--- src/rtl/peribus_timer.sv ---
// Prescaled 16-bit timer/counter responding on the peripheral bus, with level irq.
// Optional input capture unit enabled by defining PERIBUS_TIMER_CAPTURE_EN.
module peribus_timer #(
    parameter logic [7:0] BASE_ADDR = 8'h10
) (
    input  logic        clock,
    input  logic        reset_n,
    input  logic [7:0]  addr,
    input  logic [15:0] write_data,
    input  logic        write_enable,
    input  logic        read_enable,
    output logic [15:0] read_data,
    output logic        irq
`ifdef PERIBUS_TIMER_CAPTURE_EN
    ,
    input  logic        capture_in
`endif
);

    localparam int unsigned DATA_W = 16;
`ifdef PERIBUS_TIMER_CAPTURE_EN
    localparam int unsigned CTRL_W = 5;
    localparam int unsigned STAT_W = 3;
`else
    localparam int unsigned CTRL_W = 4;
    localparam int unsigned STAT_W = 2;
`endif

    localparam logic [2:0] OFF_CTRL     = 3'd0;
    localparam logic [2:0] OFF_STATUS   = 3'd1;
    localparam logic [2:0] OFF_COUNT    = 3'd2;
    localparam logic [2:0] OFF_RELOAD   = 3'd3;
    localparam logic [2:0] OFF_COMPARE  = 3'd4;
    localparam logic [2:0] OFF_PRESCALE = 3'd5;
`ifdef PERIBUS_TIMER_CAPTURE_EN
    localparam logic [2:0] OFF_CAPTURE  = 3'd6;
`endif

    logic                we_q;
    logic [CTRL_W-1:0]   ctrl,      ctrl_nxt;
    logic [STAT_W-1:0]   status,    status_nxt;
    logic [DATA_W-1:0]   count,     count_nxt;
    logic [DATA_W-1:0]   reload;
    logic [DATA_W-1:0]   compare;
    logic [DATA_W-1:0]   prescale;
    logic [DATA_W-1:0]   presc_cnt, presc_nxt;
`ifdef PERIBUS_TIMER_CAPTURE_EN
    logic                cap_meta, cap_sync, cap_sync_q;
    logic [DATA_W-1:0]   capture,   capture_nxt;
    logic                cap_edge_c;
`endif

    logic                in_win_c;
    logic [2:0]          off_c;
    logic                commit_c;
    logic                wr_ctrl_c, wr_status_c, wr_count_c;
    logic                wr_reload_c, wr_compare_c, wr_prescale_c;
    logic                tick_raw_c, tick_c, wrap_c;
    logic                ovf_set_c, cmp_set_c;
    logic [DATA_W-1:0]   count_tick_c;
    logic [STAT_W-1:0]   set_c, w1c_c;
    logic [DATA_W-1:0]   rd_val_c;
    logic                irq_nxt_c;

    // Window decode in 9 bits so a base near the top of the space cannot wrap.
    assign in_win_c = ({1'b0, addr} >= {1'b0, BASE_ADDR}) &&
                      ({1'b0, addr} <= ({1'b0, BASE_ADDR} + 9'd7));
    assign off_c    = 3'(addr - BASE_ADDR);
    assign commit_c = write_enable && !we_q && in_win_c;

    assign wr_ctrl_c     = commit_c && (off_c == OFF_CTRL);
    assign wr_status_c   = commit_c && (off_c == OFF_STATUS);
    assign wr_count_c    = commit_c && (off_c == OFF_COUNT);
    assign wr_reload_c   = commit_c && (off_c == OFF_RELOAD);
    assign wr_compare_c  = commit_c && (off_c == OFF_COMPARE);
    assign wr_prescale_c = commit_c && (off_c == OFF_PRESCALE);

`ifdef PERIBUS_TIMER_CAPTURE_EN
    assign cap_edge_c = cap_sync && !cap_sync_q;
`endif

    // Timer datapath, status flags and read mux.
    always_comb begin
        tick_raw_c   = ctrl[0] && (presc_cnt == prescale);
        // A COUNT write or an EN-clearing CTRL write swallows a coincident tick.
        tick_c       = tick_raw_c && !wr_count_c && !(wr_ctrl_c && !write_data[0]);
        wrap_c       = (count == 16'hFFFF);
        count_tick_c = wrap_c ? (ctrl[1] ? reload : '0) : count + 16'd1;
        ovf_set_c    = tick_c && wrap_c;
        cmp_set_c    = tick_c && (count_tick_c == compare);

        ctrl_nxt = ctrl;
        if (ovf_set_c && !ctrl[1]) begin
            ctrl_nxt[0] = 1'b0;
        end
        if (wr_ctrl_c) begin
            ctrl_nxt = write_data[CTRL_W-1:0];
        end

        count_nxt = count;
        if (tick_c) begin
            count_nxt = count_tick_c;
        end
        if (wr_count_c) begin
            count_nxt = write_data;
        end

        // Covers EN low, the EN rising commit (pre-edge EN is 0) and EN falling.
        presc_nxt = presc_cnt + 16'd1;
        if (!ctrl[0] || !ctrl_nxt[0] || tick_raw_c || wr_prescale_c) begin
            presc_nxt = '0;
        end

        set_c    = '0;
        set_c[0] = ovf_set_c;
        set_c[1] = cmp_set_c;
`ifdef PERIBUS_TIMER_CAPTURE_EN
        set_c[2]    = cap_edge_c;
        capture_nxt = cap_edge_c ? count : capture;
`endif
        w1c_c      = wr_status_c ? write_data[STAT_W-1:0] : '0;
        status_nxt = (status & ~w1c_c) | set_c;

        rd_val_c = '0;
        case (off_c)
            OFF_CTRL:     rd_val_c = DATA_W'(ctrl);
            OFF_STATUS:   rd_val_c = DATA_W'(status);
            OFF_COUNT:    rd_val_c = count;
            OFF_RELOAD:   rd_val_c = reload;
            OFF_COMPARE:  rd_val_c = compare;
            OFF_PRESCALE: rd_val_c = prescale;
`ifdef PERIBUS_TIMER_CAPTURE_EN
            OFF_CAPTURE:  rd_val_c = capture;
`endif
            default:      rd_val_c = '0;
        endcase

        irq_nxt_c = |(status & ctrl[CTRL_W-1:2]);
    end

    always_ff @(posedge clock or negedge reset_n) begin
        if (!reset_n) begin
            we_q      <= 1'b0;
            ctrl      <= '0;
            status    <= '0;
            count     <= '0;
            reload    <= '0;
            compare   <= '0;
            prescale  <= '0;
            presc_cnt <= '0;
            read_data <= '0;
            irq       <= 1'b0;
`ifdef PERIBUS_TIMER_CAPTURE_EN
            cap_meta   <= 1'b0;
            cap_sync   <= 1'b0;
            cap_sync_q <= 1'b0;
            capture    <= '0;
`endif
        end else begin
            we_q      <= write_enable;
            ctrl      <= ctrl_nxt;
            status    <= status_nxt;
            count     <= count_nxt;
            presc_cnt <= presc_nxt;
            if (wr_reload_c) begin
                reload <= write_data;
            end
            if (wr_compare_c) begin
                compare <= write_data;
            end
            if (wr_prescale_c) begin
                prescale <= write_data;
            end
            read_data <= (read_enable && in_win_c) ? rd_val_c : '0;
            irq       <= irq_nxt_c;
`ifdef PERIBUS_TIMER_CAPTURE_EN
            cap_meta   <= capture_in;
            cap_sync   <= cap_meta;
            cap_sync_q <= cap_sync;
            capture    <= capture_nxt;
`endif
        end
    end

endmodule

--- config.mk ---
export PLATFORM = asap7
export DESIGN_NAME = peribus_timer
export DESIGN_NICKNAME = d
export VERILOG_FILES = /design/src/rtl/peribus_timer.sv
export SDC_FILE = /design/constraint.sdc
export NUM_CORES = 1
export LEC_CHECK = 0
export ABC_AREA = 1
export ABC_CLOCK_PERIOD_IN_PS = 1650
export BUFFER_PORTS_ARGS = -buffer_cell BUFx3_ASAP7_75t_R
export CORE_UTILIZATION = 61
export CORNER = WC
export CTS_CLUSTER_DIAMETER = 25
export CTS_CLUSTER_SIZE = 24
export DETAILED_ROUTE_END_ITERATION = 10
export PLACE_DENSITY = 0.81
export SLEW_MARGIN = 20
export SYNTH_ARGS = -nofsm -noshare
export SYNTH_HDL_FRONTEND = slang
export SYNTH_SLANG_ARGS = --single-unit
--- constraint.sdc ---
# times in ps, capacitances in fF
create_clock -name clock -period 1650 [get_ports clock]
set_input_delay 495 -clock clock [delete_from_list [all_inputs] [get_ports clock]]
set_output_delay 495 -clock clock [all_outputs]
set_load 2 [all_outputs]
==> results of run 1 <==
-- state kept, by name, indices dropped and copies added (netlist names) --
name	count
prescale	16
status	2
compare	16
read_data	16
presc_cnt	16
irq	1
reload	16
we_q	1
ctrl	4
count	16
-- power groups by stage --
stage	Combinational (mW)	Sequential, mW	Clock, mW
after CTS	0.0279	0.0550	0.0326
after global routing	0.0297	0.0554	0.0346
after global placement	0.0272	0.0564	0
final	0.0285	0.0550	0.0327
after floorplan	0.0235	0.0554	0
after detailed placement	0.0278	0.0565	0
-- cells by family (layout without fill, tap and decap cells) --
family	Yosys count	after routing
AND/OR/NAND/NOR	235	235
buffers and inverters	113	155
AO/OA/AOI/OAI	172	172
other	1	104
flip-flops	104	104
XOR/XNOR	47	47
-- worst max-delay path: stages --
cell                 delay (ps)
BUFx3_ASAP7_75t_R            36
INVx2_ASAP7_75t_R            31
AND3x2_ASAP7_75t_R           82
NAND3x2_ASAP7_75t_R          47
INVx1_ASAP7_75t_R            93
NOR2x1_ASAP7_75t_R          114
INVx1_ASAP7_75t_R           101
OAI21x1_ASAP7_75t_R          37
OAI22x1_ASAP7_75t_R          26
-- layout make-up --
class | instances | share of cell area
multi-input cells | 454 | 0.463
tie cells | 104 | 0.0425
repair buffers | 54 | 0.0485
clock buffers | 11 | 0.0121
clock inverters | 5 | 0.00613
flip-flops and latches | 104 | 0.368
inverters | 85 | 0.0349
well taps | 90 | 0.0245
-- layout by cell type, fill, tap and decap left out, types with 12 or more instances in the layout --
cell type,n
AO22x1_ASAP7_75t_R,12
AO21x1_ASAP7_75t_R,74
BUFx3_ASAP7_75t_R,44
TIEHIx1_ASAP7_75t_R,104
NOR2x2_ASAP7_75t_R,12
INVx1_ASAP7_75t_R,84
AO32x1_ASAP7_75t_R,12
NAND2x1_ASAP7_75t_R,47
XOR2x2_ASAP7_75t_R,34
DFFASRHQNx1_ASAP7_75t_R,104
AND2x2_ASAP7_75t_R,13
OAI21x1_ASAP7_75t_R,18
NOR2x1_ASAP7_75t_R,115
OA21x2_ASAP7_75t_R,18
OAI22x1_ASAP7_75t_R,20
-- worst paths after layout --
check	startpoint	end	slack (ps)	depth (start not counted)
max	addr[2]	count[6]	642	9
min	ctrl[3]	irq	107	2
max reg2reg	count[0]	presc_cnt[15]	969	8
min reg2reg	ctrl[3]	irq	107	2
max in group asynchronous	reset_n	count[13]	1129	2
min in group asynchronous	reset_n	presc_cnt[1]	389	1
-- routing by layer --
layer	track usage	wire length, um	share of wire
M7	0	0	0
M6	0	0	0
M5	0.0318	53	0.028
M4	0.0209	239	0.12
M3	0.226	951	0.50
M2	0.282	675	0.35
==> metrics.txt, run 1 <==
number of warning messages in the yosys log 1; final standard cell count with taps included and fillers excluded roughly 910; top cells by area, synth DFFASRHQNx1_ASAP7_75t_R 41%, NOR2x1_ASAP7_75t_R 11%, AO21x1_ASAP7_75t_R 6.8%, XOR2x2_ASAP7_75t_R 5.7%, NAND2x1_ASAP7_75t_R 4.3%; xor and xnor fraction of the mapped netlist area 0.0804; CP max FO 15; Synth top area share 0.414; via count of the first global-routing pass 5782; max-cap check violation count 0; GRT overflow 0; Crit. End Element register; pin count of the biggest net entering global routing between 60 and 70; switching share of total power 0.336; syn_area_per_cell between 0.1 and 0.15 um2; I/O pin cnt between 40 and 50; Setup Viol. Count Final 0; post-synthesis instance area 95.2 um2; maximum clock insertion buffer count 2; Reg area 39.4 um2; power density cells about 1100 mW/mm2; synthesis-stage register bit count 104; depth of the CTS H-tree 3; global-route wire length before repair slightly above 3 mm; CP Class in -> reg; number of gates resized after CTS 0; setup repair after global routing missed its margin no; final worst path period share 0.611; Fmax achieved slightly below 1000 MHz; die area about 210 um2; share of synthesized area occupied by flip-flops and latches 0.414; Detail Placement HPWL around 1.5 mm; fraction of final layout cells with drive strength greater than 1 0.212; growth of design area from synthesis to finish 12.5%; post-synth cell types 38; CP arrival 1069 ps; design internal power 76.0 uW; setup TNS 0 ps; multi-input combinational cell area around 50 um2; total instance count after detailed placement 889; detailed-route DRC error count 0; Post-Syn Instances between 600 and 700; die width between 10 and 15 um; number of I/O port buffers 44; Clock Pin Slew Worst Setup and Hold Paths roughly 43 ps; TritonCTS buffer count 9; global placer's final weighted congestion around 0.6; detailed-router iteration count before antenna repair 4; antenna viol nets, final 0; number of buffers inserted to repair setup after CTS 0; area after detailed placement ~100 um2; Primary FF master, synth DFFASRHQNx1_ASAP7_75t_R; switching power slightly below 40 uW; number of vias in the routed layout between 6000 and 7000; Leak Pwr ~1100 nW; Max IR drop VDD between 500 and 600 uV; most frequent cells after synthesis 115 x NOR2x1_ASAP7_75t_R, 104 x DFFASRHQNx1_ASAP7_75t_R, 84 x INVx1_ASAP7_75t_R; vertical die dimension about 14 um; relative contribution of combinational cells to total power 0.245; DR WL/cell 2.12 um; clk sink count 104; detailed-route vias per instance approximately 7; Synth area leader DFFASRHQNx1_ASAP7_75t_R; area fraction in and, or, nand and nor cells after synthesis 0.244; net count of the finished layout 840; standard-cell rows between 40 and 50; Worst slew margin 0.316; starting DRC count in detailed routing 182; post-synthesis compound-gate area fraction 0.197; Final Worst Setup Slack around 640 ps; All-Layer GR Usage 0.114; required time at the endpoint of the critical path around 1700 ps; CTS hold repair buffers 0; Worst Setup Start Kind input pin; clock root cell BUFx4_ASAP7_75t_R; number of slew-limit violations in the final report 0; post-layout power about 120 uW; antenna cell count 0; cell with the most instances after synthesis NOR2x1_ASAP7_75t_R; post-layout min period between 1000 and 1500 ps; post-route clock skew ~10 ps; sum of routed wire length over all layers 1.92 mm; worst-case hold slack ~110 ps; fraction of synthesis flops using an asynchronous set or reset pin 1.00; transition at the pin with the smallest max-transition slack 219 ps; starting density of the core 0.631; result of the run finished, final reports clean; Non-Filler Cell Area, Final ~110 um2; fraction of power consumed by the clock network 0.281; fraction of the mapped netlist area in adder cells 0; insertion delay to the later sink of the worst-skew pair roughly 100 ps; Setup WS pre-CTS 553 ps; floorplan core area about 150 um2; TritonCTS clock tree done; part of the power in registers 0.474; Filler Cell Count 760; Hold WC Path Type reg -> reg; dominant combinational cell family by area after synthesis simple AND/OR/NAND/NOR gates; Core Util, Final 0.710; number of failing hold endpoints at the final stage 0
No activity file was read; power rests on OpenSTA's default activity.
==> inputs of run 2 (changes only) <==
--- a/config.mk
+++ b/config.mk
@@ -6,7 +6,7 @@
 export NUM_CORES = 1
 export LEC_CHECK = 0
 export ABC_AREA = 1
-export ABC_CLOCK_PERIOD_IN_PS = 1650
+export ABC_CLOCK_PERIOD_IN_PS = 1006
 export BUFFER_PORTS_ARGS = -buffer_cell BUFx3_ASAP7_75t_R
 export CORE_UTILIZATION = 61
 export CORNER = WC
==> constraint.sdc (replaced) <==
# times in ps, capacitances in fF
create_clock -name clock -period 1006 [get_ports clock]
set_input_delay 301.8 -clock clock [delete_from_list [all_inputs] [get_ports clock]]
set_output_delay 301.8 -clock clock [all_outputs]
set_load 2 [all_outputs]
==> metrics.txt, run 2 (same netlist as run 1, synthesis figures left out) <==
result of the run finished, final reports clean (unchanged); starting DRC count in detailed routing 216 (was 182); antenna cell count 0 (unchanged); relative contribution of combinational cells to total power 0.245 (about the same); Clock Pin Slew Worst Setup and Hold Paths 44 ps (was 43 ps); number of slew-limit violations in the final report 0 (unchanged); fraction of power consumed by the clock network 0.271 (was 0.281); standard-cell rows 45 (unchanged); die area 210 um2 (unchanged); starting density of the core 0.631 (unchanged); multi-input combinational cell area 49.6 um2 (unchanged); Fmax achieved between 1000 and 1500 MHz; post-layout min period 751 ps; Worst slew margin 0.314 (was 0.316); Hold WC Path Type reg -> reg (unchanged); number of failing hold endpoints at the final stage 0 (unchanged); antenna viol nets, final 0 (unchanged); detailed-route DRC error count 0 (unchanged); GRT overflow 0 (unchanged); post-route clock skew 9.27 ps (was 10.3 ps); clock root cell BUFx4_ASAP7_75t_R (unchanged); cell count of the worst reg-to-reg path 8 (unchanged); Leak Pwr 1120 nW (was 1140 nW); required time at the endpoint of the critical path 1095 ps (was 1711 ps); CP Class in -> reg (unchanged); net count of the finished layout 839 (was 840); Reg area 39.4 um2 (unchanged); Core Util, Final 0.706 (was 0.710); switching share of total power 0.339 (was 0.336); Worst Setup EP presc_cnt[14] (was count[6]); TritonCTS buffer count 9 (unchanged); Worst Setup Start Kind input pin (unchanged); design internal power 122 uW (was 76.0 uW); max-cap check violation count 0 (unchanged); number of I/O port buffers 44 (unchanged); Filler Cell Count 778 (was 760); I/O pin cnt 45 (unchanged); die width 14.5 um (unchanged); sum of routed wire length over all layers 1.92 mm (about the same); detailed-router iteration count before antenna repair 4 (unchanged); leading cell type in the layout, fill and taps excluded NOR2x1_ASAP7_75t_R (unchanged); hold path depth 2 (unchanged); growth of design area from synthesis to finish 12.0% (was 12.5%); Max IR drop VDD 662 uV (was 520 uV); leading cell types in the layout, fill and taps excluded 115 x NOR2x1_ASAP7_75t_R, 104 x DFFASRHQNx1_ASAP7_75t_R, 104 x TIEHIx1_ASAP7_75t_R, 84 x INVx1_ASAP7_75t_R, 74 x AO21x1_ASAP7_75t_R (unchanged); detailed-route vias per instance 7.06 (was 7.21); CTS hold repair buffers 0 (unchanged); pin count of the biggest net entering global routing 56 (was 67); worst r2r src count[0] (unchanged); floorplan core area 151 um2 (unchanged); maximum clock insertion buffer count 2 (unchanged); DR WL/cell 2.12 um (about the same); CP arrival 840 ps (was 1069 ps); Detail Placement HPWL 1.52 mm (about the same); number of vias in the routed layout 6392 (was 6543); setup TNS 0 ps (unchanged); global placer's final weighted congestion 0.590 (was 0.591); CP max FO 24 (was 15); transition at the pin with the smallest max-transition slack 219 ps (about the same); clk sink count 104 (unchanged); end of the worst register-to-register path presc_cnt[15] (unchanged); number of buffers inserted to repair setup after CTS 0 (unchanged); final worst path period share 0.747; power density cells 1740 mW/mm2 (was 1080 mW/mm2); All-Layer GR Usage 0.115 (was 0.114); number of gates resized after CTS 0 (unchanged); Crit. End Element register (unchanged); vertical die dimension 14.5 um (unchanged); via count of the first global-routing pass 5874 (was 5782); slack of the worst reg-to-reg path 336 ps (was 969 ps); fraction of final layout cells with drive strength greater than 1 0.211 (was 0.212); insertion delay to the later sink of the worst-skew pair 99 ps (was 101 ps); global-route wire length before repair 3.03 mm (was 3.02 mm); start point of the critical path addr[2] (unchanged); setup repair after global routing missed its margin no (unchanged); Setup Viol. Count Final 0 (unchanged); depth of the CTS H-tree 3 (unchanged); TritonCTS clock tree done (unchanged); switching power 63.1 uW (was 39.0 uW); part of the power in registers 0.484 (was 0.474)
-- run 2: changes by cell type in the layout (fill, tap and decap cells not counted) --
| cell | previous run | this run |
|---|---|---|
| BUFx2_ASAP7_75t_R | 5 | 8 |
| BUFx16f_ASAP7_75t_R | 2 | 0 |
| BUFx4f_ASAP7_75t_R | 2 | 0 |
| BUFx10_ASAP7_75t_R | 1 | 0 |
| BUFx5_ASAP7_75t_R | 0 | 1 |
| CKINVDCx5p33_ASAP7_75t_R | 1 | 2 |
| INVx5_ASAP7_75t_R | 1 | 0 |
-- run 2: routing by layer --
layer / vias up / part of all wire / wire [um] / track usage
M5: 2 / 0.030 / 57 / 0.0336
M1: 2336 / - / - / -
M2: 3558 / 0.36 / 686 / 0.286
M6: 2 / 0.0010 / 2 / 0.00122
M3: 440 / 0.49 / 944 / 0.223
M4: 54 / 0.12 / 222 / 0.0207
M7: - / 0.0016 / 3 / 0.00163
-- run 2: layout make-up --
cell class,count,share of cell area
Multi-Input combinational cell,454,0.466
Tap cell,90,0.0246
Sequential cell,104,0.370
Timing Repair Buffer,53,0.0430
Inverter,85,0.0350
Clock inverter,5,0.00821
Tie cell,104,0.0427
Clock buffer,11,0.0109
-- run 2: critical path: stages --
cell and delay (ps):
BUFx3_ASAP7_75t_R 36, INVx2_ASAP7_75t_R 30, AND3x2_ASAP7_75t_R 56, NAND3x2_ASAP7_75t_R 64
OAI21x1_ASAP7_75t_R 38, NOR2x2_ASAP7_75t_R 75, AND2x4_ASAP7_75t_R 55, AOI21x1_ASAP7_75t_R 27
NAND2x2_ASAP7_75t_R 98, NOR2x1_ASAP7_75t_R 48
-- run 2: power by group through the flow --
stage / logic [mW] / registers [mW] / clock network (mW)
finish: 0.0455 / 0.0901 / 0.0503
CTS: 0.0454 / 0.0900 / 0.0506
floorplan: 0.0380 / 0.0908 / 0
detailed placement: 0.0453 / 0.0925 / 0
global placement: 0.0444 / 0.0921 / 0
global route: 0.0476 / 0.0906 / 0.0537
-- run 2: stage by stage --
step | hold WS (ps) | cells | cell area (um2) | total power [mW] | setup slack [ps]
after floorplan | 96.7 | 775 | 99.7 | 0.129 | 319
after global placement | 102 | 890 | 105 | 0.137 | 177
after detailed placement | 106 | 890 | 105 | 0.138 | 160
after CTS | 105 | 906 | 107 | 0.186 | 268
after global routing | 110 | 906 | 107 | 0.192 | 244
final | 104 | 906 | 107 | 0.186 | 255
-- run 2: worst min-delay path by stage --
stage                          from         to  slack [ps]
final                     status[1]  status[1]         104
after global routing        ctrl[3]        irq         110
after CTS                 status[1]  status[1]         105
after detailed placement  status[1]  status[1]         106
after global placement    status[1]  status[1]         102
after floorplan           status[1]  status[1]          97
==> inputs of run 3 (changes only) <==
--- a/config.mk
+++ b/config.mk
@@ -5,8 +5,8 @@
 export SDC_FILE = /design/constraint.sdc
 export NUM_CORES = 1
 export LEC_CHECK = 0
-export ABC_AREA = 1
-export ABC_CLOCK_PERIOD_IN_PS = 1006
+export ABC_AREA = 0
+export ABC_CLOCK_PERIOD_IN_PS = 774
 export BUFFER_PORTS_ARGS = -buffer_cell BUFx3_ASAP7_75t_R
 export CORE_UTILIZATION = 61
 export CORNER = WC
==> constraint.sdc (replaced) <==
# times in ps, capacitances in fF
create_clock -name clock -period 774 [get_ports clock]
set_input_delay 232.2 -clock clock [delete_from_list [all_inputs] [get_ports clock]]
set_output_delay 232.2 -clock clock [all_outputs]
set_load 2 [all_outputs]
==> metrics.txt, run 3 <==
Clock Pin Slew Worst Setup and Hold Paths 45 ps (was 44 ps); net count of the finished layout 752 (was 839); detailed-route vias per instance 7.41 (was 7.06); floorplan core area 138 um2 (was 151 um2); Core Util, Final 0.712 (was 0.706); insertion delay to the later sink of the worst-skew pair 100 ps (was 99 ps); required time at the endpoint of the critical path 847 ps (was 1095 ps); GRT overflow 0 (unchanged); antenna viol nets, final 0 (unchanged); number of gates resized after CTS 0 (unchanged); depth of the CTS H-tree 3 (unchanged); DR WL/cell 2.31 um (was 2.12 um); most frequent cells after synthesis 104 x DFFASRHQNx1_ASAP7_75t_R, 56 x AO21x1_ASAP7_75t_R, 54 x INVx1_ASAP7_75t_R (was 115 x NOR2x1_ASAP7_75t_R, 104 x DFFASRHQNx1_ASAP7_75t_R, 84 x INVx1_ASAP7_75t_R); Max IR drop VDD 1150 uV (was 662 uV); All-Layer GR Usage 0.120 (was 0.115); global-route wire length before repair 2.90 mm (was 3.03 mm); share of synthesized area occupied by flip-flops and latches 0.454 (was 0.414); standard-cell rows 43 (was 45); global placer's final weighted congestion 0.598 (was 0.590); antenna cell count 0 (unchanged); number of buffers inserted to repair setup after CTS 0 (unchanged); Synth area leader DFFASRHQNx1_ASAP7_75t_R (unchanged); CP max FO 9 (was 24); cell count of the worst reg-to-reg path 8 (unchanged); Worst slew margin 0.252 (was 0.314); vertical die dimension 13.9 um (was 14.5 um); clk sink count 104 (unchanged); post-synth cell types 37 (was 38); post-route clock skew 7.74 ps (was 9.27 ps); setup TNS 0 ps (unchanged); Synth top area share 0.454 (was 0.414); max-cap check violation count 0 (unchanged); Hold WC Path Type reg -> reg (unchanged); syn_area_per_cell 0.148 um2 (was 0.142 um2); number of warning messages in the yosys log 1 (unchanged); Detail Route M4 WL 255 um (was 222 um); post-synthesis instance area 86.9 um2 (was 95.2 um2); result of the run finished, final reports clean (unchanged); number of vias in the routed layout 6030 (was 6392); sum of routed wire length over all layers 1.88 mm (was 1.92 mm); die width 13.9 um (was 14.5 um); leading cell types in the layout, fill and taps excluded 104 x DFFASRHQNx1_ASAP7_75t_R, 104 x TIEHIx1_ASAP7_75t_R, 56 x AO21x1_ASAP7_75t_R, 54 x INVx1_ASAP7_75t_R (was 115 x NOR2x1_ASAP7_75t_R, 104 x DFFASRHQNx1_ASAP7_75t_R, 104 x TIEHIx1_ASAP7_75t_R, 84 x INVx1_ASAP7_75t_R, 74 x AO21x1_ASAP7_75t_R); Critical Path Max Stage Delay 140 ps (was 98 ps); number of slew-limit violations in the final report 0 (unchanged); critical path cell sequence OR4x1 -> OR3x1 -> OR3x1 -> XOR2x2 -> AO21x1 -> OA211x2 -> AND5x1 -> AO32x1 (was BUFx3 -> INVx2 -> AND3x2 -> NAND3x2 -> OAI21x1 -> NOR2x2 -> AND2x4 -> AOI21x1 -> NAND2x2 -> NOR2x1); Worst Setup Start Kind register (was input pin); cell with the most instances after synthesis DFFASRHQNx1_ASAP7_75t_R (was NOR2x1_ASAP7_75t_R); transition at the pin with the smallest max-transition slack 239 ps (was 219 ps); starting DRC count in detailed routing 187 (was 216); detailed-routed wire length on M3 949 um (was 944 um); crit path max-delay cell type DFFASRHQNx1_ASAP7_75t_R (was NAND2x2_ASAP7_75t_R); power density cells 2240 mW/mm2 (was 1740 mW/mm2); Primary FF master, synth DFFASRHQNx1_ASAP7_75t_R (unchanged); final worst path period share 0.876; Crit. End Element register (unchanged); die area 194 um2 (was 210 um2); Leak Pwr 1080 nW (was 1120 nW); CP arrival 751 ps (was 840 ps); fraction of synthesis flops using an asynchronous set or reset pin 1.00 (unchanged); detailed-router iteration count before antenna repair 4 (unchanged); TritonCTS clock tree done (unchanged); TritonCTS buffer count 9 (unchanged); starting density of the core 0.630 (was 0.631); top cells by area, synth DFFASRHQNx1_ASAP7_75t_R 45%, AO21x1_ASAP7_75t_R 5.6%, OA21x2_ASAP7_75t_R 5.3%, NOR2x1_ASAP7_75t_R 4.4%, OAI22x1_ASAP7_75t_R 4.4% (was DFFASRHQNx1_ASAP7_75t_R 41%, NOR2x1_ASAP7_75t_R 11%, AO21x1_ASAP7_75t_R 6.8%, XOR2x2_ASAP7_75t_R 5.7%, NAND2x1_ASAP7_75t_R 4.3%); setup repair after global routing missed its margin no (unchanged); post-layout power 220 uW (was 186 uW); hold path depth 1 (was 2); Post-Syn Instances 586 (was 672); growth of design area from synthesis to finish 13.1% (was 12.0%); number of I/O port buffers 44 (unchanged); pin count of the biggest net entering global routing 66 (was 56); CTS hold repair buffers 0 (unchanged); wire length on M2 624 um (was 686 um); maximum clock insertion buffer count 2 (unchanged); synthesis-stage register bit count 104 (unchanged); Fmax achieved around 1500 MHz; fraction of final layout cells with drive strength greater than 1 0.275 (was 0.211); I/O pin cnt 45 (unchanged); Most common cell on crit path OR3x1_ASAP7_75t_R; via count of the first global-routing pass 5561 (was 5874); Detail Placement HPWL 1.34 mm (was 1.52 mm); number of failing hold endpoints at the final stage 0 (unchanged); post-layout min period around 680 ps; Setup Viol. Count Final 0 (unchanged); CP Class reg -> reg (was in -> reg); clock root cell BUFx4_ASAP7_75t_R (unchanged); Filler Cell Count 730 (was 778); detailed-route DRC error count 0 (unchanged)
run 3: cell types whose count changed after synthesis, sizes merged, moves of 18 or more:
cell  before  now
AO21      74   56
INV       85   54
NOR2     127   45
OA21      18   45
OR3        4   27
XOR2      42   12
run 3: final timing paths:
path / startpoint / end / slack, ps
worst max-delay path: count[1] / status[1] / 96
worst min-delay path: ctrl[3] / irq / 90
worst max register to register: count[1] / status[1] / 96
worst min register to register: ctrl[3] / irq / 90
max in group asynchronous: reset_n / read_data[12] / 511
min in group asynchronous: reset_n / presc_cnt[9] / 135
run 3: power by group:
part | internal (mW) | total, mW | switching [mW] | leakage, nW
Sequential | 0.0992 | 0.105 | 0.00573 | 272
Combinational | 0.0232 | 0.0462 | 0.0222 | 781
Clock | 0.0293 | 0.0689 | 0.0396 | 28.8
run 3: worst max-delay path, delay by kind of cell, from the launching register on:
kind,cells,cell delay [ps]
simple gates,4,336
flops,1,140
compound gates,3,107
xor+xnor,1,66
run 3: kinds of logic after synthesis:
group	count (synthesis)	synth area share
flops	104	0.454
other cells	1	0.000504
compound gates	180	0.236
simple gates	179	0.189
buf+inv	90	0.0609
xor+xnor	32	0.0593
run 3: layout make-up:
| class | instances | area (um2) | area share |
|---|---|---|---|
| tie cells | 104 | 4.55 | 0.0463 |
| inverters | 54 | 2.36 | 0.0241 |
| repair buffers | 60 | 5.57 | 0.0567 |
| well taps | 86 | 2.51 | 0.0255 |
| clock inverters | 2 | 0.146 | 0.00148 |
| clock buffers | 13 | 1.55 | 0.0157 |
| flip-flops and latches | 104 | 39.4 | 0.401 |
| multi-input cells | 391 | 42.1 | 0.429 |
run 3: per-layer routing:
layer  part of all wire  GRT usage
M2                 0.33      0.275
M6                    0          0
M3                 0.51      0.245
M7                    0          0
M5                0.026     0.0257
M4                 0.14     0.0429
run 3: stage by stage:
stage | hold WS [ps] | setup slack, ps | std cells | cell area, um2
CTS | 92.9 | 102 | 812 | 97.6
global placement | 95.3 | 19.5 | 797 | 95.9
global route | 94.2 | 82.9 | 814 | 98.2
detailed placement | 95.3 | 10.4 | 797 | 95.9
floorplan | 86.2 | 41.0 | 689 | 91.4
finish | 90.2 | 96.3 | 814 | 98.2
